File: src/rtl/seq_code_decoder_pkg.sv
// seq_code_decoder_pkg
//   Shared types and helpers for the registered code decoder and related
//   strobe generators.
//   - state_t       : pulse-mode FSM states (IDLE, HOLD)
//   - CNT_W         : width of the hold counter (holds up to 255 cycles)
//   - MAX_OUT       : widest decoded word the helpers can build
//   - inactive_word : word with every existing line at its inactive level
//   - onehot        : word with only line 'code' asserted, if it exists
package seq_code_decoder_pkg;

  localparam int CNT_W   = 8;
  localparam int MAX_OUT = 256;

  typedef enum logic {
    IDLE = 1'b0,
    HOLD = 1'b1
  } state_t;

  // Bits at or above n_out are left 0; callers slice off the lines they own.
  function automatic logic [MAX_OUT-1:0] inactive_word(input int n_out, input bit active_low);
    logic [MAX_OUT-1:0] w;
    w = '0;
    for (int i = 0; i < MAX_OUT; i++) begin
      if (i < n_out) w[i] = active_low;
    end
    return w;
  endfunction

  // A code that names a non-existent line yields the all-inactive word.
  function automatic logic [MAX_OUT-1:0] onehot(input logic [7:0] code, input int n_out,
                                                input bit active_low);
    logic [MAX_OUT-1:0] w;
    w = inactive_word(n_out, active_low);
    if (int'(code) < n_out) w[code] = ~active_low;
    return w;
  endfunction

endpackage

File: src/rtl/seq_code_decoder_hold_timer.sv
// hold_timer
//   Loadable down-counter used to time strobe widths.
//   Ports:
//     clk, rst    : clock, synchronous active-high reset (clears the count)
//     load        : load load_value this cycle (takes priority over dec)
//     load_value  : value to load
//     dec         : decrement by one; saturates at zero
//     value       : current count
//     last        : count == 1 (final cycle of a timed interval)
//     zero        : count == 0
module hold_timer
  import seq_code_decoder_pkg::*;
#(
  parameter int W = CNT_W
) (
  input  logic         clk,
  input  logic         rst,
  input  logic         load,
  input  logic [W-1:0] load_value,
  input  logic         dec,
  output logic [W-1:0] value,
  output logic         last,
  output logic         zero
);

  logic [W-1:0] cnt_reg;

  always_ff @(posedge clk) begin
    if (rst) begin
      cnt_reg <= '0;
    end else if (load) begin
      cnt_reg <= load_value;
    end else if (dec && (cnt_reg != '0)) begin
      cnt_reg <= cnt_reg - 1'b1;
    end
  end

  assign value = cnt_reg;
  assign last  = (cnt_reg == W'(1));
  assign zero  = (cnt_reg == '0);

endmodule

File: src/rtl/seq_code_decoder.sv
// seq_code_decoder
//   Registered SEL_W-bit to N_OUT-line decoder with a valid/ready input.
//   An accepted in-range code asserts exactly one line, either for
//   HOLD_CYCLES cycles (pulse mode) or until the next accept (HOLD_CYCLES=0,
//   level mode). Codes >= N_OUT are consumed, drive all lines inactive and
//   raise err for one cycle plus err_sticky until err_clr.
//   Ports:
//     clk, rst    : clock, synchronous active-high reset
//     in_valid    : code_in is valid
//     in_ready    : a code can be accepted this cycle
//     code_in     : code to decode
//     dec_out     : decoded lines, asserted level set by ACTIVE_LOW
//     busy        : a timed line is asserted (pulse mode only)
//     err         : one-cycle pulse after an out-of-range accept
//     err_sticky  : set by err, cleared by err_clr (set has priority)
//     err_clr     : clears err_sticky
module seq_code_decoder
  import seq_code_decoder_pkg::*;
#(
  parameter int SEL_W       = 4,
  parameter int N_OUT       = 10,
  parameter bit ACTIVE_LOW  = 1'b1,
  parameter int HOLD_CYCLES = 3
) (
  input  logic             clk,
  input  logic             rst,
  input  logic             in_valid,
  output logic             in_ready,
  input  logic [SEL_W-1:0] code_in,
  output logic [N_OUT-1:0] dec_out,
  output logic             busy,
  output logic             err,
  output logic             err_sticky,
  input  logic             err_clr
);

  localparam bit              PULSE     = (HOLD_CYCLES != 0);
  localparam logic [CNT_W-1:0] HOLD_LOAD = CNT_W'(HOLD_CYCLES);

  state_t             state_reg, state_next;
  logic [N_OUT-1:0]   dec_reg, dec_next;
  logic               err_reg, err_next;
  logic               err_sticky_reg, err_sticky_next;

  logic               tmr_load, tmr_dec, tmr_last, tmr_zero;
  logic [CNT_W-1:0]   tmr_load_value, tmr_value;

  logic [MAX_OUT-1:0] idle_word, code_word;
  logic [N_OUT-1:0]   idle_lines, code_lines;
  logic [7:0]         code8;
  logic               in_range, accept;
  logic               unused_bits;

  // Any in-range code fits in 8 bits because N_OUT <= MAX_OUT; wider codes
  // are only needed for the range comparison, which uses code_in directly.
  generate
    if (SEL_W >= 8) begin : g_code_trunc
      assign code8 = code_in[7:0];
    end else begin : g_code_pad
      assign code8 = {{(8 - SEL_W){1'b0}}, code_in};
    end
  endgenerate

  assign idle_word  = inactive_word(N_OUT, ACTIVE_LOW);
  assign code_word  = onehot(code8, N_OUT, ACTIVE_LOW);
  assign idle_lines = idle_word[N_OUT-1:0];
  assign code_lines = code_word[N_OUT-1:0];
  assign in_range   = (int'(code_in) < N_OUT);

  // In pulse mode a new code may land on the final hold cycle so that
  // back-to-back pulses join without an inactive gap.
  assign in_ready = ~rst & (~PULSE | (state_reg == IDLE) | tmr_last);
  assign accept   = in_valid & in_ready;

  hold_timer #(.W(CNT_W)) u_hold_timer (
    .clk        (clk),
    .rst        (rst),
    .load       (tmr_load),
    .load_value (tmr_load_value),
    .dec        (tmr_dec),
    .value      (tmr_value),
    .last       (tmr_last),
    .zero       (tmr_zero)
  );

  always_comb begin
    state_next     = state_reg;
    dec_next       = dec_reg;
    err_next       = 1'b0;
    tmr_load       = 1'b0;
    tmr_load_value = '0;
    tmr_dec        = 1'b0;

    if (accept) begin
      if (in_range) begin
        dec_next       = code_lines;
        tmr_load       = PULSE;
        tmr_load_value = HOLD_LOAD;
        state_next     = PULSE ? HOLD : IDLE;
      end else begin
        // Bad code abandons any running hold and blanks the outputs.
        dec_next       = idle_lines;
        err_next       = 1'b1;
        tmr_load       = 1'b1;
        tmr_load_value = '0;
        state_next     = IDLE;
      end
    end else if (state_reg == HOLD) begin
      tmr_dec = 1'b1;
      if (tmr_last) begin
        state_next = IDLE;
        dec_next   = idle_lines;
      end
    end

    err_sticky_next = err_next | (err_sticky_reg & ~err_clr);
  end

  always_ff @(posedge clk) begin
    if (rst) begin
      state_reg      <= IDLE;
      dec_reg        <= idle_lines;
      err_reg        <= 1'b0;
      err_sticky_reg <= 1'b0;
    end else begin
      state_reg      <= state_next;
      dec_reg        <= dec_next;
      err_reg        <= err_next;
      err_sticky_reg <= err_sticky_next;
    end
  end

  assign dec_out    = dec_reg;
  assign busy       = (state_reg == HOLD);
  assign err        = err_reg;
  assign err_sticky = err_sticky_reg;

  // Helper words are MAX_OUT wide; only the low N_OUT bits carry lines.
  assign unused_bits = ^{idle_word, code_word, tmr_value, tmr_zero};

endmodule

File: config.mk
export PLATFORM = asap7
export DESIGN_NAME = seq_code_decoder
export DESIGN_NICKNAME = d
export VERILOG_FILES = /design/src/rtl/seq_code_decoder_pkg.sv /design/src/rtl/seq_code_decoder_hold_timer.sv /design/src/rtl/seq_code_decoder.sv
export SDC_FILE = /design/constraint.sdc
export NUM_CORES = 1
export LEC_CHECK = 0
export BUFFER_PORTS_ARGS = -buffer_cell BUFx2_ASAP7_75t_R
export CAP_MARGIN = 20
export CORE_UTILIZATION = 60
export CORNER = TC
export DETAILED_ROUTE_END_ITERATION = 10
export PLACE_DENSITY_LB_ADDON = 0.12
export SYNTH_ARGS = -nofsm -noshare
export SYNTH_HDL_FRONTEND = slang
export SYNTH_SLANG_ARGS = --single-unit
File: constraint.sdc
# times in ps, capacitances in fF
create_clock -name clk -period 510 [get_ports clk]
set_input_delay 25.5 -clock clk [delete_from_list [all_inputs] [get_ports clk]]
set_output_delay 25.5 -clock clk [all_outputs]
set_load 1 [all_outputs]
* Word level (Yosys, flattened, before mapping)
Index checks and enable logic that the tools add are counted.
** Operators by class
- Add/sub/neg operators :: 1
- Order comparisons :: 3
- Eq/ne operators :: 1
- Mux-type cells :: 19
- Bitwise gates (word level) :: 9
- Reduce and logical (&&, ||, !) cells :: 7
** Operators by type and width (count)
- $mux 10 :: 4
- $mux 8 :: 2
- $mux 1 :: 10
- $not 10->10 :: 1
- $lt 4x9->1 const B :: 1
- $eq 8x1->1 const B :: 1
- $reduce_bool 8->1 :: 1
- $sub 8x1->8 const B :: 1
- $reduce_bool 2->1 :: 3
- $demux 1 s4 :: 1
- $ge 4x1->1 const B :: 1
- $lt 4x4->1 const B :: 1
- $mux 2 :: 2
- $and 1x1->1 :: 3
- $not 1->1 :: 3
- $logic_and 1x1->1 :: 2
- $or 1x1->1 :: 2
- $reduce_and 2->1 :: 1
** Word-level totals
- Register bits after elaboration :: 21
- Word-level logic and storage cells :: 45

* Longest topological paths before layout
Gate-level depths: netlist (run 1).
- Word-level depth :: 8
- Depth in mapped cells :: 6

* By module
A second synthesis (run 1) with hierarchy kept.
** Unflattened totals
- Cell total of the unflattened synthesis :: 154
- Area total of the unflattened synthesis :: 17.511 um2
** By module, submodules not included
- seq_code_decoder :: times used 1, cells an instance 80, area an instance 9.200 um2, sequential area each 3.791 um2
- hold_timer :: times used 1, cells an instance 74, area an instance 8.311 um2, sequential area each 2.333 um2

* Worst setup path before layout (run 1)
OpenSTA, ideal clock, no wires.
- Path kind :: register to output
- Start :: reg u_hold_timer.cnt_reg[3] (netlist: u_hold_timer.value[3])
- End :: out in_ready
- Data arrival time :: 225.6 ps
- Data required time :: 484.5 ps
- Setup slack :: 258.9 ps
- Cell stages (with the launch flop) :: 6
- Path through :: DFFHQNx1 > NAND2x2 > OR5x1 > BUFx6f > NAND2x1 > AND2x2
** Between the ends
- Cells in the longest elaborated chain, start to end :: 3
** RTL lines
- from (decl) :: RTL line seq_code_decoder_hold_timer.sv:26 : logic [W-1:0] cnt_reg;
- from (signal assigned) :: RTL line seq_code_decoder_hold_timer.sv:32 : cnt_reg <= load_value;
- from (signal assigned) :: RTL line seq_code_decoder_hold_timer.sv:34 : cnt_reg <= cnt_reg - 1'b1;
- $eq 8x1->1 :: RTL line seq_code_decoder_hold_timer.sv:39 : assign last = (cnt_reg == W'(1));
- $or 1x1->1 :: RTL line seq_code_decoder.sv:72 : assign in_ready = ~rst & (~PULSE | (state_reg == IDLE) | tmr_last);
- $and 1x1->1 :: RTL line seq_code_decoder.sv:72
- to (decl) :: RTL line seq_code_decoder.sv:28 : output logic in_ready,
Every way passes these cells.

* Worst setup path after layout (run 1)
- Start :: reg u_hold_timer.cnt_reg[2] (netlist: u_hold_timer.value[2])
- End :: out in_ready
Same word-level chain as after synthesis.

==> reports/results.md, run 1 <==
### Worst setup path
* startpoint type of the worst setup path: flop
* category of the critical setup timing path: reg2out
* Worst path max stage delay: 88 ps
* worst path arrival time: 331 ps
* reg-to-reg critical path startpoint: busy$_SDFF_PP0_
* CP required: 485 ps
* Crit. End Element: output pin
* critical-path maximum fanout: 8
* Crit. Startpoint: u_hold_timer.value[2]$_SDFFE_PP0P_
* critical path, cell by cell: NAND2x2 > OR5x1 > NAND2x1 > AND2x2 > BUFx2
* Max stage delay cell, worst path: DFFHQNx1_ASAP7_75t_R

### Finish
* post-layout instance area: 20.4 um2
* Post-Route Utilization: 69.1%
* Nets: 169
* share of cells above drive strength 1: 33.1%
* max FFs per register: 10
* antenna diode count: 0
* signed area change from the synthesized netlist to the final layout: 12.5%
* number of fill cells in the layout: 156

### Drt
* DRC violation count after routing: 0
* Post-DRT Antenna Nets: 0
* post-detailed-route via-to-cell ratio: 6.68
* M3 wire len: 162 um
* total detailed-routing wirelength: 321 um
* Wirelength per Cell: 1.61 um
* M2 Routed Length: 121 um
* number of DRC markers in iteration 0: 41
* detailed-routed wire length on M4: 26 um
* First-pass DRT Iterations: 2
* DR vias: 1,335

### Floorplan
* Core Footprint: 29.5 um2
* Cell Rows: 20
* Starting Density: 61.4%
* die outline width: 7.49 um
* I/O pin cnt: 22
* die height: 7.49 um
* die footprint: 56.1 um2

### STA
* setup repair after global routing missed its margin: false
* count of final setup violators: 0
* Period Utilization, post-route: 69.9%
* slew at the pin with the worst max-slew slack: 162 ps
* maximum clock skew at final layout: 3.61 ps
* total count of max-transition violations in the final report: 0
* final critical path time including I/O delays and setup: 357 ps
* Max-slew headroom: 49.4%
* WHS: 2.42 ps
* highest achievable clock rate: 2800 MHz
* final-report hold violation count: 0
* Total Neg Setup Slack: 0 ps

### Power
* VDD IR-drop max: 2.98 mV
* pwr dens: 4350 nW/um2
* total power: 0.0886 mW
* static leakage: 18.1 nW

### Worst hold path
* path type of the worst min-delay path: in2reg
* launch instance of the worst min-delay path: err_clr

### Job
* count of maximum capacitance violations: 0

### CTS
* H-tree level count: 1
* Root Buffer Master: BUFx2_ASAP7_75t_R
* clock insertion delay at the later pin of the skew report: 47 ps
* postcts setup bufs: 0
* maximum clock path buffer count: 2
* count of clock tree sinks: 21
* clock tree from TritonCTS: done
* Reg clk slew, reported paths: 34 ps
* CTS Buf Count: 3

### GRT
* total track usage: 7.39%
* grt total ovfl: 0
* largest net degree at the start of global routing: 21
* vias in the first global route: 1,285
* global-route wire length before repair: 551 um

### Logic synthesis
* per-instance average area after synthesis: 0.127 um2
* proportion of synthesized chip area in sequential cells: 33.8%
* Post-Synthesis Net Count: 151
* Post-Syn Instances: 143
* total standard cell area after synthesis: 18.1 um2
* count of different cell masters after synthesis: 27
* number of warnings reported in the yosys synthesis log: 1
* flops & latches, synth: 21

### Placed design
* detailed-placement wirelength estimate: 241 um
* final RePlAce weighted congestion: 0.480
* Port Buffers: 21
* area post-placement: 19.9 um2

### Status
* run status: finished clean

## metal layers
layer  track usage (%)  vias up  part of all wire [%]
M2                15.8      708                    38
M4                2.32       14                   8.1
M1                   -      546                     -
M5                2.96        0                   3.7
M7                   0        -                     0
M6                   0        0                     0
M3                15.0       67                    50
## Yosys cell counts, drive strengths merged
library cell	n	share of area (%)
DFFHQN	21	34
AOI22	6	4.8
AO31	4	5.2
OAI21	2	1.3
AO21	1	0.56
OA211	6	3.9
NAND2	11	5.6
XNOR2	1	0.89
AO221	1	0.81
BUF	10	4.8
AOI21	3	1.9
NOR2	6	2.9
INV	24	5.9
OR4	5	2.8
AOI211	1	0.97
OR3	10	4.8
AND3	4	1.9
AND2	2	0.97
AND4	7	3.9
OA21	5	2.8
OR5	4	2.6
OA22	4	3.2
XOR2	1	0.89
AND5	4	2.6
## path summary, 6_finish.rpt
kind | end | slack [ps] | depth (start not counted)
setup / recovery | in_ready | 153 | 5
hold / removal | err_sticky$_SDFF_PP0_ | 2 | 3
setup reg to reg | u_hold_timer.value[5]$_SDFFE_PP0P_ | 244 | 3
hold reg to reg | dec_out[0]$_SDFFE_PP1P_ | 51 | 1
## metrics by stage
stage / setup slack, ps / instances
global placement: 218 / 194
floorplan: 259 / 143
global route: 142 / 200
detailed placement: 213 / 194
finish: 153 / 200
CTS: 155 / 200
## power breakdown
group          switching (mW)  leakage (nW)  internal, mW
clock                  0.0145         0.273       0.00803
combinational         0.00867          13.2       0.00587
sequential            0.00202          4.55        0.0495
## cells in the final DEF (no fill, tap or decap), types with 2 or more instances in the layout
cell / netlist / final
OA21x2_ASAP7_75t_R: 5 / 5
AND3x1_ASAP7_75t_R: 4 / 4
OA22x2_ASAP7_75t_R: 4 / 4
AO31x2_ASAP7_75t_R: 4 / 4
NOR2x1_ASAP7_75t_R: 6 / 6
OA211x2_ASAP7_75t_R: 6 / 6
AND5x1_ASAP7_75t_R: 4 / 4
DFFHQNx1_ASAP7_75t_R: 21 / 21
NAND2x1_ASAP7_75t_R: 10 / 10
OR5x1_ASAP7_75t_R: 4 / 4
OAI21x1_ASAP7_75t_R: 2 / 2
OR3x1_ASAP7_75t_R: 10 / 10
AND2x2_ASAP7_75t_R: 2 / 2
BUFx2_ASAP7_75t_R: 8 / 27
AOI21x1_ASAP7_75t_R: 3 / 3
INVx1_ASAP7_75t_R: 23 / 23
OR4x1_ASAP7_75t_R: 5 / 5
AOI22x1_ASAP7_75t_R: 6 / 6
AND4x1_ASAP7_75t_R: 7 / 7
## worst max-delay path, delay by kind of cell (launching register included)
family / cells / cell delay (ps)
simple gates: 4 / 176
flops: 1 / 88
buf+inv: 1 / 18
## repair_timing
action,CTS,global route
gates resized for setup,0,0
hold endpoints to repair,2,0
hold buffers,2,0
## cell type report
type,instances,area (um2),share of cell area (%)
inverters,24,1.06,5.23
repair buffers,23,1.68,8.24
well taps,40,1.17,5.73
clock buffers,4,0.292,1.43
multi-input cells,88,10.0,49.3
flip-flops and latches,21,6.12,30.1
## cell families after synthesis
logic type,share of synthesized area (%)
xor gates and xnor gates,1.77
buffers and inverters,10.7
AOI/OAI and AO/OA,25.5
DFF,33.8
and+or+nand+nor,28.2
Power figures use the tool's default switching activity.
==> inputs of run 2 (changes only) <==
--- a/config.mk
+++ b/config.mk
@@ -7,7 +7,7 @@
 export LEC_CHECK = 0
 export BUFFER_PORTS_ARGS = -buffer_cell BUFx2_ASAP7_75t_R
 export CAP_MARGIN = 20
-export CORE_UTILIZATION = 60
+export CORE_UTILIZATION = 51
 export CORNER = TC
 export DETAILED_ROUTE_END_ITERATION = 10
 export PLACE_DENSITY_LB_ADDON = 0.12
==> constraint.sdc (replaced) <==
# times in ps, capacitances in fF
create_clock -name clk -period 320 [get_ports clk]
set_input_delay 16 -clock clk [delete_from_list [all_inputs] [get_ports clk]]
set_output_delay 16 -clock clk [all_outputs]
set_load 1 [all_outputs]
==> run 2 against run 1 <==
  * Total power rose by 74%
  * Final cell count increased by 3.5%
  * Die area is 13% higher
  * Combinational power grew 75%
  * Critical endpoint unchanged
==> reports/results.md, run 2 (synthesized netlist as in run 1, its figures left out) <==
### CTS
* Reg clk slew, reported paths: 37 ps, +3 ps
* clock tree from TritonCTS: done
* CTS Buf Count: 3, unchanged
* H-tree level count: 1, unchanged
* clock insertion delay at the later pin of the skew report: 48 ps, about the same
* count of clock tree sinks: 21, unchanged
* maximum clock path buffer count: 2, unchanged
* Root Buffer Master: BUFx2_ASAP7_75t_R

### Finish
* Nets: 174, +3.0%
* share of cells above drive strength 1: 35.8%, +2.6 points
* signed area change from the synthesized netlist to the final layout: 15.8%
* final standard cell count with taps included and fillers excluded: 207, +3.5%
* number of fill cells in the layout: 189, +21%
* max FFs per register: 10, unchanged
* commonest non-fill, non-tap cell in the layout: BUFx2_ASAP7_75t_R
* Post-Route Utilization: 62.8%, -6.3 points
* top library cells by usage in the layout, fill and taps aside: 29 x BUFx2_ASAP7_75t_R, 23 x INVx1_ASAP7_75t_R, 20 x DFFHQNx1_ASAP7_75t_R
* antenna diode count: 0, unchanged

### STA
* maximum clock skew at final layout: 3.65 ps, +0.0451 ps
* smallest setup slack after layout: 13.3 ps, -140 ps
* final critical path time including I/O delays and setup: 307 ps
* highest achievable clock rate: 3260 MHz
* Period Utilization, post-route: 95.9%
* total count of max-transition violations in the final report: 0, unchanged
* Max-slew headroom: 62.6%, +13 points
* count of final setup violators: 0, unchanged
* Total Neg Setup Slack: 0 ps, unchanged
* setup repair after global routing missed its margin: false
* final-report hold violation count: 0, unchanged
* WHS: 4.47 ps, +2.05 ps
* slew at the pin with the worst max-slew slack: 120 ps, -42.1 ps

### Drt
* DR vias: 1,380, +3.4%
* Wirelength per Cell: 1.60 um, about the same
* M3 wire len: 157 um, -3.1%
* highest routed layer: M5
* detailed-routed wire length on M4: 29 um, +12%
* First-pass DRT Iterations: 2, unchanged
* number of DRC markers in iteration 0: 33, -20%
* post-detailed-route via-to-cell ratio: 6.67, -0.12%
* Post-DRT Antenna Nets: 0, unchanged
* M2 Routed Length: 129 um, +6.6%
* total detailed-routing wirelength: 332 um, +3.4%
* DRC violation count after routing: 0, unchanged

### Power
* pwr dens: 7380 nW/um2, +69%
* Net Sw Frac: 27.4%, -1.0 points
* VDD IR-drop max: 4.70 mV, +58%
* static leakage: 18.9 nW, +4.4%
* net switching power: 0.0423 mW, +68%
* power share of the combinational group: 16.5%, about the same
* Cell Int Power: 0.112 mW, +77%
* sequential power share: 52.8%, -5.3 points
* clock share of power: 30.7%, +5.3 points

### Worst setup path
* CP required: 304 ps, -180 ps
* Max stage delay cell, worst path: DFFHQNx1_ASAP7_75t_R
* worst path arrival time: 291 ps, -40 ps
* reg-to-reg critical path startpoint: u_hold_timer.value[3]$_SDFFE_PP0P_
* critical path, cell by cell: NAND2x2 > OR5x1 > NAND2x1 > AND2x2 > BUFx2
* Crit. Startpoint: u_hold_timer.value[3]$_SDFFE_PP0P_
* startpoint type of the worst setup path: flop
* gate family responsible for the most delay along the worst path: simple AND/OR/NAND/NOR gates
* category of the critical setup timing path: reg2out
* Worst path max stage delay: 82 ps, -5 ps
* critical path buffer and inverter count: 1, unchanged
* Crit. End Element: output pin
* critical-path maximum fanout: 7, -1

### Placed design
* detailed-placement wirelength estimate: 245 um, +1.7%
* instance count after placement with tap cells included: 198, +2.1%
* final RePlAce weighted congestion: 0.500, +4.3%
* Port Buffers: 21, unchanged
* post-placement worst setup slack: 60.1 ps, -153 ps

### Floorplan
* die footprint: 63.3 um2, +13%
* Core Footprint: 33.4 um2, +13%
* die height: 7.96 um, +6.2%
* die outline width: 7.96 um, +6.2%
* I/O pin cnt: 22, unchanged
* Starting Density: 54.2%, -7.2 points
* Cell Rows: 21, +5.0%

### Worst hold path
* launch instance of the worst min-delay path: code_in[0]
* path type of the worst min-delay path: in2reg

### Status
* run status: finished clean

### GRT
* global-route wire length before repair: 551 um, unchanged
* largest net degree at the start of global routing: 15, -29%
* vias in the first global route: 1,304, +1.5%
* total track usage: 7.00%, -0.40 points
* grt total ovfl: 0, unchanged

### Job
* count of maximum capacitance violations: 0, unchanged

[run 2: area by class of cell]
type | count | area [um2] | area share, %
well taps | 42 | 1.22 | 5.85
inverters | 24 | 1.06 | 5.08
multi-input cells | 88 | 10.0 | 47.9
clock buffers | 4 | 0.423 | 2.02
flip-flops and latches | 21 | 6.14 | 29.3
repair buffers | 28 | 2.07 | 9.88
[run 2: through the flow]
stage               cell area, um2  power [mW]
finish                        21.0       0.155
CTS                           20.9       0.155
detailed placement            20.1       0.109
global route                  21.0       0.159
global placement              20.1       0.109
floorplan                     18.1       0.105
[run 2: layer usage]
metal | global-route usage (%) | vias up
M5 | 3.19 | 0
M6 | 0 | 0
M4 | 2.25 | 17
M3 | 13.8 | 76
M2 | 15.1 | 731
M1 | - | 556
M7 | 0 | -
[run 2: path summary, 6_finish.rpt]
check / end / cells past startpoint / slack [ps]
setup / recovery: in_ready / 5 / 13
hold / removal: dec_out[9]$_SDFFE_PP1P_ / 3 / 4
setup reg to reg: busy$_SDFF_PP0_ / 6 / 59
hold reg to reg: dec_out[8]$_SDFFE_PP1P_ / 1 / 52
[run 2: repair_timing]
item                       4_1_cts  5_1_grt
gates resized for setup          0        1
setup buffers                    0        0
setup endpoints to repair        0        1
hold buffers                     5        0
hold endpoints to repair         7        0
[run 2: worst register-to-register path, stage delays in order (launching register included)]
cell,delay [ps]
DFFHQNx1_ASAP7_75t_R,82
NAND2x2_ASAP7_75t_R,22
OR5x1_ASAP7_75t_R,71
NAND2x1_ASAP7_75t_R,25
BUFx3_ASAP7_75t_R,29
AOI21x1_ASAP7_75t_R,13
BUFx2_ASAP7_75t_R,20
[run 2: power groups by stage]
| stage | Clock, mW | Sequential [mW] | Combinational (mW) |
|---|---|---|---|
| final | 0.0475 | 0.0816 | 0.0255 |
| after global routing | 0.0503 | 0.0817 | 0.0267 |
| after detailed placement | 0 | 0.0850 | 0.0242 |
| after floorplan | 0 | 0.0833 | 0.0214 |
| after CTS | 0.0481 | 0.0816 | 0.0254 |
| after global placement | 0 | 0.0850 | 0.0241 |
==> inputs of run 3 (changes only) <==
--- a/config.mk
+++ b/config.mk
@@ -5,11 +5,12 @@
 export SDC_FILE = /design/constraint.sdc
 export NUM_CORES = 1
 export LEC_CHECK = 0
-export BUFFER_PORTS_ARGS = -buffer_cell BUFx2_ASAP7_75t_R
 export CAP_MARGIN = 20
-export CORE_UTILIZATION = 51
+export CORE_UTILIZATION = 60
 export CORNER = TC
+export CTS_BUF_LIST = BUFx2_ASAP7_75t_R
 export DETAILED_ROUTE_END_ITERATION = 10
+export DONT_BUFFER_PORTS = 1
 export PLACE_DENSITY_LB_ADDON = 0.12
 export SYNTH_ARGS = -nofsm -noshare
 export SYNTH_HDL_FRONTEND = slang
==> constraint.sdc (replaced) <==
# times in ps, capacitances in fF
create_clock -name clk -period 290 [get_ports clk]
set_input_delay 14.5 -clock clk [delete_from_list [all_inputs] [get_ports clk]]
set_output_delay 14.5 -clock clk [all_outputs]
set_load 1 [all_outputs]
==> run 3 against run 2 <==
  * Sequential power grew 8.8%
  * Setup slack lost 0.75 ps
  * Die area shrank 11%
  * Combinational power grew 14%
  * Routed wire length is the same
  * Via count shrank 1.0%
  * Critical endpoint unchanged
==> reports/results.md, run 3 (synthesized netlist as in run 1, its figures left out) <==
### Worst setup path
* CP required: 276 ps, -28 ps
* gate family responsible for the most delay along the worst path: simple AND/OR/NAND/NOR gates
* worst path arrival time: 263 ps, -28 ps
* Crit. End Element: output pin
* critical-path maximum fanout: 7, unchanged
* critical path, cell by cell: NAND2x1 > OR5x2 > NAND2x2 > AND2x2
* category of the critical setup timing path: reg2out
* critical path buffer and inverter count: 0, -1
* Worst path max stage delay: 73 ps, -9 ps
* startpoint type of the worst setup path: flop
* Max stage delay cell, worst path: OR5x2_ASAP7_75t_R

### CTS
* count of clock tree sinks: 21, unchanged
* Root Buffer Master: BUFx2_ASAP7_75t_R
* Reg clk slew, reported paths: 37 ps, about the same
* H-tree level count: 1, unchanged
* clock insertion delay at the later pin of the skew report: 48 ps, about the same
* clock tree from TritonCTS: done
* maximum clock path buffer count: 2, unchanged
* CTS Buf Count: 3, unchanged

### Floorplan
* Core Footprint: 29.5 um2, -12%
* Starting Density: 61.4%, +7.2 points
* I/O pin cnt: 22, unchanged
* die height: 7.49 um, -5.8%
* die outline width: 7.49 um, -5.8%
* Cell Rows: 20, -4.8%
* die footprint: 56.1 um2, -11%

### Drt
* number of DRC markers in iteration 0: 42, +27%
* Wirelength per Cell: 1.64 um, +2.5%
* total detailed-routing wirelength: 332 um, unchanged
* First-pass DRT Iterations: 2, unchanged
* Post-DRT Antenna Nets: 0, unchanged
* DR vias: 1,366, -1.0%
* post-detailed-route via-to-cell ratio: 6.76, +1.4%
* DRC violation count after routing: 0, unchanged

### Finish
* max FFs per register: 10, unchanged
* share of cells above drive strength 1: 35.2%, -0.57 points
* Nets: 171, -1.7%
* signed area change from the synthesized netlist to the final layout: 14.5%
* top library cells by usage in the layout, fill and taps aside: 23 x INVx1_ASAP7_75t_R, 21 x DFFHQNx1_ASAP7_75t_R, 17 x BUFx2_ASAP7_75t_R
* antenna diode count: 0, unchanged
* final standard cell count with taps included and fillers excluded: 202, -2.4%
* Post-Route Utilization: 70.3%, +7.6 points
* commonest non-fill, non-tap cell in the layout: INVx1_ASAP7_75t_R

### Job
* count of maximum capacitance violations: 0, unchanged

### STA
* setup repair after global routing missed its margin: false
* highest achievable clock rate: 3600 MHz
* count of final setup violators: 0, unchanged
* slew at the pin with the worst max-slew slack: 84.1 ps, -35.7 ps
* final critical path time including I/O delays and setup: 277 ps
* Total Neg Setup Slack: 0 ps, unchanged
* Period Utilization, post-route: 95.7%
* Max-slew headroom: 73.7%, +11 points
* final-report hold violation count: 0, unchanged
* maximum clock skew at final layout: 3.66 ps, +0.0103 ps
* total count of max-transition violations in the final report: 0, unchanged

### GRT
* global-route wire length before repair: 556 um, +0.91%
* largest net degree at the start of global routing: 14, -1
* total track usage: 7.26%, +0.26 points
* grt total ovfl: 0, unchanged
* vias in the first global route: 1,264, -3.1%

### Worst hold path
* path type of the worst min-delay path: in2reg

### Placed design
* instance count after placement with tap cells included: 177, -11%
* Port Buffers: 0, -100%
* detailed-placement wirelength estimate: 234 um, -4.7%
* final RePlAce weighted congestion: 0.481, -3.8%

### Power
* VDD IR-drop max: 5.17 mV, +10%
* static leakage: 18.8 nW, about the same
* pwr dens: 7550 nW/um2, +2.4%

### Status
* run status: finished clean

run 3: cell types whose count changed in the layout (fill, tap and decap cells not counted):
cell                  before  now
BUFx2_ASAP7_75t_R         29   17
BUFx3_ASAP7_75t_R          2   11
BUFx10_ASAP7_75t_R         1    0
DFFHQNx1_ASAP7_75t_R      20   21
DFFHQNx2_ASAP7_75t_R       1    0
INVx2_ASAP7_75t_R          1    2
NAND2x1_ASAP7_75t_R       10    9
NAND2x2_ASAP7_75t_R        1    2
OR5x1_ASAP7_75t_R          4    3
OR5x2_ASAP7_75t_R          0    1
run 3: final cells by class:
cell class | instances | area, um2
Clock buffer | 3 | 0.219
Clock inverter | 1 | 0.0583
Fill cell | 146 | 8.73
Inverter | 24 | 1.06
Multi-Input combinational cell | 88 | 10.1
Sequential cell | 21 | 6.12
Tap cell | 40 | 1.17
Timing Repair Buffer | 25 | 1.98
run 3: worst paths after layout:
check,from,to,slack (ps),depth (start not counted)
worst max-delay path,u_hold_timer.value[7]$_SDFFE_PP0P_,in_ready,13,4
worst min-delay path,code_in[0],dec_out[4]$_SDFFE_PP1P_,2,2
worst max register to register,u_hold_timer.value[4]$_SDFFE_PP0P_,dec_out[9]$_SDFFE_PP1P_,39,6
worst min register to register,dec_out[2]$_SDFFE_PP1P_,dec_out[2]$_SDFFE_PP1P_,51,1
run 3: repair_timing:
action | in CTS | in global routing
hold buffers | 13 | 1
pin swaps | 0 | 1
setup buffers | 1 | 6
gates resized for setup | 2 | 0
endpoints found under the setup margin | 1 | 1
endpoints found under the hold margin | 15 | 2
run 3: routing by layer:
layer	vias to the layer above	global-route usage (%)	wire length [um]
M1	550	-	-
M2	721	16.7	131
M3	80	14.3	160
M4	15	2.39	29
M5	0	1.93	10
M6	0	0	0
M7	-	0	0
run 3: worst reg2reg max path: stages (launching register included):
cell and delay (ps):
DFFHQNx1_ASAP7_75t_R 63, BUFx3_ASAP7_75t_R 24, AND4x1_ASAP7_75t_R 36, AND5x1_ASAP7_75t_R 59, OA21x2_ASAP7_75t_R 36, AOI22x1_ASAP7_75t_R 12
BUFx2_ASAP7_75t_R 22
run 3: power by group:
part           leakage, nW  internal [mW]  total, mW  switching (mW)
sequential            4.55         0.0870     0.0888         0.00181
clock                0.256         0.0117     0.0385          0.0268
combinational         14.0         0.0123     0.0291          0.0168
run 3: stage by stage:
stage / cell area, um2 / setup slack, ps / power [mW] / hold slack, ps
final: 20.7 / 12.5 / 0.156 / 2.18
after global routing: 20.7 / 3.72 / 0.161 / 0.0771
after CTS: 20.1 / 1.80 / 0.154 / 0.427
after detailed placement: 18.7 / 38.4 / 0.115 / 10.3
after global placement: 18.7 / 42.9 / 0.115 / 10.6
after floorplan: 18.1 / 49.9 / 0.116 / 23.6
